===== config.mk =====
export PLATFORM = ihp-sg13g2
export DESIGN_NAME = chimp_press_encoder_flat
export DESIGN_NICKNAME = d
export VERILOG_FILES = /design/src/rtl/chimp_press_encoder_if.sv /design/src/rtl/chimp_press_encoder.sv /design/src/flat_wrapper.sv
export SDC_FILE = /design/constraint.sdc
export NUM_CORES = 1
export LEC_CHECK = 0
export BUFFER_PORTS_ARGS = -buffer_cell sg13g2_buf_1
export CORE_ASPECT_RATIO = 0.75
export CORE_MARGIN = 24
export CORE_UTILIZATION = 43
export DETAILED_ROUTE_END_ITERATION = 12
export PLACE_DENSITY_LB_ADDON = 0.1
export SLEW_MARGIN = 20
export SYNTH_ARGS = -nofsm -noshare
export SYNTH_HDL_FRONTEND = slang
export SYNTH_SLANG_ARGS = --single-unit

===== constraint.sdc =====
create_clock -name clk -period 4.8 [get_ports clk]
set_input_delay 0.24 -clock clk [delete_from_list [all_inputs] [get_ports clk]]
set_output_delay 0.24 -clock clk [all_outputs]
set_load 0.05 [all_outputs]

===== src/rtl/chimp_press_encoder_if.sv =====
// Board-side bus of the chimp press encoder: load port, cursor/select input,
// display read port, and the press/status outputs toward control and VGA.
interface chimp_press_encoder_if #(
    parameter int CELLS = 32,
    parameter int NUMW  = 5
);
    localparam int IDXW = $clog2(CELLS);
    localparam int RW   = $clog2(CELLS + 1);

    logic            iClear;
    logic            iLoadValid;
    logic [IDXW-1:0] iLoadCell;
    logic [NUMW-1:0] iLoadNum;
    logic [IDXW-1:0] iCursorCell;
    logic            iSelect;
    logic [IDXW-1:0] iReadCell;
    logic [NUMW-1:0] oReadNum;
    logic [NUMW:0]   oPressNum;
    logic [RW-1:0]   oRemaining;
    logic            oHide;
    logic            oBusy;

    modport master (
        output iClear, iLoadValid, iLoadCell, iLoadNum, iCursorCell, iSelect, iReadCell,
        input  oReadNum, oPressNum, oRemaining, oHide, oBusy
    );

    modport slave (
        input  iClear, iLoadValid, iLoadCell, iLoadNum, iCursorCell, iSelect, iReadCell,
        output oReadNum, oPressNum, oRemaining, oHide, oBusy
    );
endinterface


===== src/rtl/chimp_press_encoder.sv =====
// Chimp board encoder: stores cell numbers, turns a cursor + select edge into a
// one-cycle press code, clears the pressed cell and tracks remaining/hide state.
module chimp_press_encoder #(
    parameter int CELLS = 32,
    parameter int NUMW  = 5
) (
    input  logic                 clk,
    input  logic                 iResetn,
    chimp_press_encoder_if.slave bus
);
    localparam int IDXW = $clog2(CELLS);
    localparam int RW   = $clog2(CELLS + 1);

    typedef enum logic [1:0] {IDLE, LOOKUP, EMIT} state_t;

    state_t          state_q, state_d;
    logic [NUMW-1:0] cells [CELLS];
    logic [IDXW-1:0] cell_q;
    logic [NUMW-1:0] num_q;
    logic [NUMW-1:0] read_q;
    logic [NUMW:0]   press_q;
    logic [RW-1:0]   remaining_q;
    logic [RW-1:0]   rem_up, rem_dn;
    logic            hide_q;
    logic            sel_q;
    logic            sel_edge;
    logic            emit_clr, load_hits_clr, load_old_occ, load_new_occ;

    assign sel_edge = bus.iSelect & ~sel_q;

    // NOTE: every always_comb output gets a default first so no path can
    // leave it unassigned and infer a latch.
    always_comb begin
        state_d = state_q;
        unique case (state_q)
            IDLE:    if (sel_edge && !bus.iLoadValid) state_d = LOOKUP;
            LOOKUP:  state_d = EMIT;
            EMIT:    state_d = IDLE;
            default: state_d = IDLE;
        endcase
        if (bus.iClear) state_d = IDLE;
    end

    // Count follows final cell occupancy, so a load colliding with the EMIT
    // clear of the same cell can never push the count out of 0..CELLS.
    always_comb begin
        emit_clr      = (state_q == EMIT) && (num_q != '0);
        load_hits_clr = emit_clr && bus.iLoadValid && (bus.iLoadCell == cell_q);
        load_old_occ  = (cells[bus.iLoadCell] != '0);
        load_new_occ  = (bus.iLoadNum != '0) && !load_hits_clr;
        rem_up        = '0;
        rem_dn        = '0;
        if (bus.iLoadValid) begin
            if (!load_old_occ && load_new_occ) rem_up = RW'(1);
            if (load_old_occ && !load_new_occ) rem_dn = RW'(1);
        end
        if (emit_clr && !load_hits_clr && (cells[cell_q] != '0)) rem_dn = rem_dn + RW'(1);
    end

    always_ff @(posedge clk) begin
        if (!iResetn) state_q <= IDLE;
        else          state_q <= state_d;
    end

    // NOTE: the cell array is reset explicitly because reset must leave the
    // board empty; a RAM-style array without reset would power up unknown.
    always_ff @(posedge clk) begin
        if (!iResetn) begin
            for (int i = 0; i < CELLS; i++) cells[i] <= '0;
            cell_q      <= '0;
            num_q       <= '0;
            read_q      <= '0;
            press_q     <= '0;
            remaining_q <= '0;
            hide_q      <= 1'b0;
            sel_q       <= 1'b1;
        end else begin
            sel_q   <= bus.iSelect;
            read_q  <= cells[bus.iReadCell];
            press_q <= '0;
            if (bus.iClear) begin
                for (int i = 0; i < CELLS; i++) cells[i] <= '0;
                remaining_q <= '0;
                hide_q      <= 1'b0;
            end else begin
                if (bus.iLoadValid) cells[bus.iLoadCell] <= bus.iLoadNum;
                // NOTE: with non-blocking assignments the later write to the
                // same element wins, so the EMIT clear overrides a load.
                if (emit_clr) begin
                    cells[cell_q] <= '0;
                    hide_q        <= 1'b1;
                end
                remaining_q <= remaining_q + rem_up - rem_dn;
                if (state_q == IDLE && state_d == LOOKUP) cell_q <= bus.iCursorCell;
                if (state_q == LOOKUP) num_q <= cells[cell_q];
                if (state_q == EMIT) press_q <= {1'b0, num_q};
            end
        end
    end

    assign bus.oReadNum   = read_q;
    assign bus.oPressNum  = press_q;
    assign bus.oRemaining = remaining_q;
    assign bus.oHide      = hide_q;
    assign bus.oBusy      = (state_q != IDLE);
endmodule

===== src/flat_wrapper.sv =====
// flat-port wrapper written by rule: the top's interface ports become plain ports
module chimp_press_encoder_flat 
#(
    parameter int CELLS = 32,
    parameter int NUMW  = 5
)
  (clk, iResetn, bus_iClear, bus_iLoadValid, bus_iLoadCell, bus_iLoadNum, bus_iCursorCell, bus_iSelect, bus_iReadCell, bus_oReadNum, bus_oPressNum, bus_oRemaining, bus_oHide, bus_oBusy);
  chimp_press_encoder_if #(.CELLS(CELLS), .NUMW(NUMW)) bus_i ();
  input  logic clk;
  input  logic iResetn;
  input wire logic [$bits(bus_i.iClear)-1:0] bus_iClear;
  input wire logic [$bits(bus_i.iLoadValid)-1:0] bus_iLoadValid;
  input wire logic [$bits(bus_i.iLoadCell)-1:0] bus_iLoadCell;
  input wire logic [$bits(bus_i.iLoadNum)-1:0] bus_iLoadNum;
  input wire logic [$bits(bus_i.iCursorCell)-1:0] bus_iCursorCell;
  input wire logic [$bits(bus_i.iSelect)-1:0] bus_iSelect;
  input wire logic [$bits(bus_i.iReadCell)-1:0] bus_iReadCell;
  output wire logic [$bits(bus_i.oReadNum)-1:0] bus_oReadNum;
  output wire logic [$bits(bus_i.oPressNum)-1:0] bus_oPressNum;
  output wire logic [$bits(bus_i.oRemaining)-1:0] bus_oRemaining;
  output wire logic [$bits(bus_i.oHide)-1:0] bus_oHide;
  output wire logic [$bits(bus_i.oBusy)-1:0] bus_oBusy;
  assign bus_i.iClear = bus_iClear;
  assign bus_i.iLoadValid = bus_iLoadValid;
  assign bus_i.iLoadCell = bus_iLoadCell;
  assign bus_i.iLoadNum = bus_iLoadNum;
  assign bus_i.iCursorCell = bus_iCursorCell;
  assign bus_i.iSelect = bus_iSelect;
  assign bus_i.iReadCell = bus_iReadCell;
  assign bus_oReadNum = bus_i.oReadNum;
  assign bus_oPressNum = bus_i.oPressNum;
  assign bus_oRemaining = bus_i.oRemaining;
  assign bus_oHide = bus_i.oHide;
  assign bus_oBusy = bus_i.oBusy;
  chimp_press_encoder #(.CELLS(CELLS), .NUMW(NUMW)) u_core (.clk(clk), .iResetn(iResetn), .bus(bus_i));
endmodule

==> qor.yml, run 1 <==
placedCellCount: 1525
crit_top_cell: "buf_1"
grt-ovfl-total: 0
relSlewSlack_pct: 59.5
synthTopCellsByArea: "dfrbpq_1, mux4_1, nand3_1, a21oi_1, nand2_1"
synth_cell_type_count: 32
cp.required_ps: 5040
r2r_slack_ps: 2080
violations: "max-fanout violations"
period_share_pct: 56.6
cts_tree: "done"
numPortBuffers: 42
cts_root_buf: "buf_8"
place_congestion: 0.549
cpPeakStageDelay_ps: 300
setup_viol: 0
wl_metal3_um: 31000
hpwl_um: 46400
fmax_mhz: 368
wire_per_inst_um: 37.1
viasPerCell: 6.75
multiInputGateArea_mm2: 0.0116
hold_path_class: "in2reg"
vias: 10644
power.leakage_nw: 1700
path_cells: "buf_1, buf_1, buf_1, mux2_1, mux4_1, nand3_1, nand4_1, nor4_1, nor2_1, a221oi_1, nand3_1, a21oi_1"
worst-path-max-fanout: 8
post_cts_resized: 0
diodes: 0
min_delay_path_depth: 3
io_pins: 44
crit_cells: 12
finClkSkew_ps: 10.2
yosysMostFrequentCell: "dfrbpq_1"
wl_metal4_um: 2100
grt_pass1_vias: 11048
rsz0062_at_grt: "false"
crit_path_top_delay_cell: "nand4_1"
post-place-ws_ps: 2080
rr_worst_depth: 12
synth_warnings: 1
drv_slew: 0
cp-start-kind: "register"
tapCellCount: 0
setup_tns_ps: 0
ys_seq_area_share_pct: 42.6
cts.htree.levels: 5
cts_sinks: 195
drc: 0
crit_arrival_ps: 2960
grt.total_usage_pct: 9.93
antenna_found_initial: 0
synth_area_mm2: 0.0224
synthCells: 1322
crit_buf_inv: 3
status: "complete, but fails checks"
fp.dieH_um: 246
syn_to_final_growth_pct: 12.2
wl_metal2_um: 25400
syn_area_per_cell_um2: 17.0
yosysTopAreaCell: "dfrbpq_1"
grt_pass1_wl_um: 86200
rows: 51
yosys_most_used_dff: "dfrbpq_1"
dieArea_mm2: 0.0766
drt_iter0_drc: 661
seq_area_mm2: 0.00955
cp_top_family: "simple AND/OR/NAND/NOR gates"
post_route_cells_drive_above_1_share_pct: 3.23
hp-start: "bus_iReadCell[3]"
insertion_delay_ps: 390
firstDrtPassIters: 4
max_cap_viol_count: 0
instances_no_fill: 1578
worst_slack_ps: 2080
start_util_pct: 44.2
worst_slew_pin_slew_ps: 1020
crit_type: "reg2reg"
finish.net_count: 1602
die_w_um: 312
reg2reg_to: "u_core.bus.oRemaining[1]$_SDFF_PP0_"
ir_worst_vdd_mv: 3.93
wl_um: 58500
ys_ff_latch: 195
core_mm2: 0.0508
hold_viol_final: 0
cp-end-kind: "register"
p_per_area_mw_per_mm2: 156
clock_path_buffers: 3
cts_buffers: 49
grt_max_degree: 17
fillerInstances: 2936
clk_pin_slew_ps: 30
synth_top_area_share_pct: 42.6
drv_fanout: 1
ant_nets: 0
finalCriticalPeriod_ps: 2720
yosys-top-cells-count: "dfrbpq_1, nand2_1, nand3_1"
hold_path_end: "u_core.bus.oReadNum[1]$_SDFF_PN0_"
sequential cells by signal (all words and copies together) (netlist names), named ones only:
register / flops
u_core.cell_q: 5
u_core.cells: 160
u_core.bus.oHide: 1
u_core.bus.oRemaining: 6
u_core.bus.oPressNum: 5
u_core.state_q: 2
u_core.bus.oReadNum: 5
u_core.num_q: 5
u_core.sel_q: 1
layer usage:
metal | GRT usage, % | vias to the layer above | part of all wire, %
Metal2 | 20.3 | 5077 | 43
Metal1 | - | 5300 | -
Metal5 | 0 | - | 0.034
Metal4 | 0.325 | 2 | 3.6
Metal3 | 19.1 | 265 | 53
cell type report:
cell class | count | share of cell area [%]
multi-input combinational | 980 | 45.9
clock inverter | 3 | 0.0649
timing repair buffer | 143 | 4.16
tie | 196 | 5.65
inverter | 12 | 0.260
sequential | 195 | 38.0
clock buffer | 49 | 5.98
where the power goes:
group          switching (W)  internal (W)
combinational       0.000116     0.0000851
sequential        0.00000562       0.00221
clock               0.000523      0.000992
total               0.000644       0.00328
what timing repair did:
item	in CTS	in global routing
hold endpoints to repair	1	0
endpoints found under the setup margin	0	0
hold buffers	1	0
setup buffers	0	0
stage by stage:
step	hold WS [ps]	total power [W]	area [um^2]	utilization, %
after floorplan	263	0.00239	23800	-
after global placement	281	0.00243	23600	46.5
after detailed placement	280	0.00243	23600	46.5
after CTS	56.6	0.00394	25200	49.5
after global routing	74.5	0.00403	25200	49.5
final	79.0	0.00393	25200	49.5
worst min-delay path: cells and delay by family:
kind / cells / cell delay (ps)
buffers and inverters: 1 / 80
and+or+nand+nor: 1 / 40
AOI/OAI and AO/OA: 1 / 50
placed cells by master (no fill, tap or decap):
cell type / synthesis / layout
or2_1: 16 / 16
nand3b_1: 4 / 4
buf_8: 8 / 33
mux4_1: 86 / 86
nand4_1: 5 / 5
dfrbpq_1: 195 / 195
buf_16: 2 / 16
mux2_1: 43 / 43
nand2_1: 184 / 184
a221oi_1: 14 / 14
inv_1: 12 / 15
or3_1: 3 / 3
dlygate4sd3_1: 0 / 1
xor2_1: 1 / 1
o21ai_1: 19 / 19
and2_1: 25 / 25
nor3_1: 26 / 26
nand3_1: 178 / 178
a22oi_1: 3 / 3
xnor2_1: 7 / 7
tielo: 1 / 1
or4_1: 3 / 3
nor4_2: 2 / 2
nor4_1: 33 / 33
a21o_1: 3 / 3
nor2b_1: 35 / 35
nor2_1: 86 / 86
a21oi_1: 173 / 173
nand2b_1: 31 / 31
buf_1: 103 / 142
tiehi: 1 / 195
cells by family after synthesis:
| kind of cell | synth area share [%] |
|---|---|
| compound gates | 8.98 |
| buf+inv | 5.85 |
| simple gates | 23.9 |
| other cells | 0.0647 |
| xor+xnor | 0.518 |
| mux | 18.1 |
| flops | 42.6 |
worst max path at each step:
| stage | slack [ps] | end | from |
|---|---|---|---|
| global placement | 2090 | u_core.bus.oRemaining[4]$_SDFF_PP0_ | bus_iLoadCell[1] |
| finish | 2080 | u_core.bus.oRemaining[1]$_SDFF_PP0_ | register |
| detailed placement | 2080 | u_core.bus.oRemaining[4]$_SDFF_PP0_ | bus_iLoadCell[0] |
| floorplan | 2940 | u_core.bus.oRemaining[4]$_SDFF_PP0_ | register |
| global route | 1890 | u_core.bus.oRemaining[1]$_SDFF_PP0_ | register |
| CTS | 2090 | u_core.bus.oRemaining[4]$_SDFF_PP0_ | register |
No activity file was read; power rests on OpenSTA's default activity.
==> run 2: changes to the inputs <==
ABC_AREA = 1   (was default)
clock period = 2.8 ns   (was 4.8 ns; I/O delays follow)
==> qor.yml, run 2 <==
cp_top_family: "simple AND/OR/NAND/NOR gates"
cp-end-kind: "register"
dieArea_mm2: 0.0781
dpl_cell_area_mm2: 0.0242
hpwl_um: 51800
power.leakage_nw: 1740
synth_cell_type_count: 36
grt_pass1_vias: 12948
finish.net_count: 2055
post_cts_resized: 0
largest_reg_flops: 160
finalCriticalPeriod_ps: 2550
grt_max_degree: 17
hold_viol_final: 0
place_congestion: 0.551
netSwitchingPower_w: 0.00123
synth_area_mm2: 0.0230
placedCellCount: 1973
wire_per_inst_um: 32.1
cts_root_buf: "buf_8"
insertion_delay_ps: 390
viasPerCell: 6.41
drc: 0
max_cap_viol_count: 0
fp.dieH_um: 248
setup_tns_ps: 0
synthCells: 1733
hold_path_class: "in2reg"
rr_worst_depth: 24
min_delay_path_depth: 3
tapCellCount: 0
post_route_cells_drive_above_1_share_pct: 5.22
fmax_mhz: 392
syn_area_per_cell_um2: 13.2
cts_buffers: 49
grt-ovfl-total: 0
yosys-top-cells-count: "nor2_1, nand2_1, nand3_1"
wl_um: 65200
rows: 52
ir_worst_vdd_mv: 8.53
instances_no_fill: 2031
hp-start: "bus_iCursorCell[0]"
relSlewSlack_pct: 78.7
yosysMostFrequentCell: "nor2_1"
final_common_cell: "nor2_1"
clockPowerShare_pct: 38.3
crit_top_cell: "nand3_1"
status: "complete, but fails checks"
power_frac_comb_pct: 6.0
firstDrtPassIters: 4
vias: 13025
clk_pin_slew_ps: 40
io_pins: 44
cts_sinks: 195
reg2reg_to: "u_core.bus.oRemaining[5]$_SDFF_PP0_"
diodes: 0
post-place-ws_ps: 184
seq_power_share_pct: 55.7
regMostFlops: "u_core.cells"
cts_tree: "done"
crit_path_top_delay_cell: "dfrbpq_1"
ant_nets: 0
multiInputGateArea_mm2: 0.0109
final_area_mm2: 0.0258
syn_to_final_growth_pct: 12.4
synthTopCellsByArea: "dfrbpq_1, nor2_1, a22oi_1, nand3_1, nand2_1"
worst_slack_ps: 251
ys_seq_area_share_pct: 41.6
fillerInstances: 3230
path_cells: "buf_1, buf_2, buf_1, a21oi_1, o21ai_1, nand3_1, nand3_1, nand3_1, nand2_1, nand3_1, buf_4, nand3_1, buf_4, buf_1, nand4_1, nand2_2, nand2_2, nand2_2, nand2_2, inv_4, nand3_1, nand2_1, nand2_1, nor2b_2"
violations: "max-fanout violations"
r2r_slack_ps: 250
switching_share_pct: 18.1
drv_slew: 0
p_int_w: 0.00559
cpPeakStageDelay_ps: 340
synth_top_area_share_pct: 41.6
p_per_area_mw_per_mm2: 265
setup_viol: 0
crit_type: "reg2reg"
die_w_um: 315
ys_ff_latch: 195
worst-path-max-fanout: 7
worst_slew_pin_slew_ps: 535
grt.total_usage_pct: 10.8
finClkSkew_ps: 11.8
yosysTopAreaCell: "dfrbpq_1"
layout_common_cells: "nor2_1, nand2_1, nand3_1"
numPortBuffers: 42
cts.htree.levels: 5
finalPower_w: 0.00683
clock_path_buffers: 3
drt_iter0_drc: 838
start_util_pct: 43.8
cp-start-kind: "register"
antenna_found_initial: 0
crit_arrival_ps: 2820
period_share_pct: 91.0
crit_buf_inv: 7
synth_warnings: 1
drv_fanout: 1
seq_area_mm2: 0.00955
rsz0062_at_grt: "false"
core_mm2: 0.0524
hold_path_end: "u_core.cell_q[0]$_SDFFE_PN0P_"
yosys_most_used_dff: "dfrbpq_1"
cp.required_ps: 3070
grt_pass1_wl_um: 95200
## run 2: changes by cell type in the layout (fill, tap and decap cells not counted), moves of 20 or more
cell / previous run / this run
a21oi_1: 173 / 120
a22oi_1: 3 / 173
buf_1: 142 / 177
inv_1: 15 / 138
mux2_1: 43 / 2
mux4_1: 86 / 0
nand3_1: 178 / 198
nor2_1: 86 / 287
nor2b_1: 35 / 6
nor4_1: 33 / 2
o21ai_1: 19 / 114
## run 2: layout make-up
type / instances / area share [%]
clock buffers: 49 / 5.83
clock inverters: 3 / 0.0633
inverters: 149 / 3.44
multi-input cells: 1247 / 42.3
flip-flops and latches: 195 / 37.0
tie cells: 196 / 5.52
repair buffers: 192 / 5.77
## run 2: power groups by stage
stage | clock network, W | logic [W] | registers, W
floorplan | 0 | 0.000260 | 0.00384
global placement | 0 | 0.000391 | 0.00384
detailed placement | 0 | 0.000391 | 0.00384
CTS | 0.00264 | 0.000395 | 0.00380
global route | 0.00275 | 0.000450 | 0.00380
finish | 0.00262 | 0.000412 | 0.00380
## run 2: worst register-to-register path, stage delays in order (launching register included)
cell	delay, ps
dfrbpq_1	340
buf_1	210
buf_2	130
buf_1	130
a21oi_1	90
o21ai_1	60
nand3_1	90
nand3_1	60
nand3_1	90
nand2_1	90
nand3_1	100
buf_4	100
nand3_1	40
buf_4	110
buf_1	70
nand4_1	130
nand2_2	70
nand2_2	60
nand2_2	40
nand2_2	80
inv_4	40
nand3_1	80
nand2_1	60
nand2_1	50
nor2b_2	80
## run 2: worst max-delay path by stage
stage,start,endpoint,slack (ps),depth (start not counted)
detailed placement,register,u_core.bus.oRemaining[5]$_SDFF_PP0_,180,23
floorplan,register,u_core.bus.oRemaining[5]$_SDFF_PP0_,890,25
finish,register,u_core.bus.oRemaining[5]$_SDFF_PP0_,250,24
CTS,register,u_core.bus.oRemaining[5]$_SDFF_PP0_,170,23
global placement,register,u_core.bus.oRemaining[5]$_SDFF_PP0_,280,24
global route,register,u_core.bus.oRemaining[5]$_SDFF_PP0_,30,24
## run 2: cells by family (layout without fill, tap and decap cells)
logic type | count (synthesis) | after routing | share of synthesized area [%]
compound gates | 415 | 415 | 17.9
xor+xnor | 3 | 3 | 0.190
buf+inv | 289 | 393 | 10.7
flops | 195 | 195 | 41.6
mux | 2 | 2 | 0.158
other cells | 2 | 196 | 0.0633
simple gates | 827 | 827 | 29.3
## run 2: repair_timing
action                     in CTS  in global routing
hold endpoints to repair        3                  0
hold buffers                    3                  0
setup endpoints to repair       0                  2
setup buffers                   0                  3
## run 2: metal layers
metal,up-vias,track usage [%],wire length (um)
Metal1,6405,-,-
Metal3,506,21.1,35000
Metal2,6086,21.6,26700
Metal5,-,0.0882,364
Metal4,28,0.317,3140
## run 2: through the flow
stage | utilization, % | hold WS [ps]
2_1_floorplan | - | 227
3_3_place_gp | 46.2 | 296
3_5_place_dp | 46.2 | 299
4_1_cts | 49.2 | 22.9
5_1_grt | 49.3 | 45.0
6_report | 49.3 | 59.1
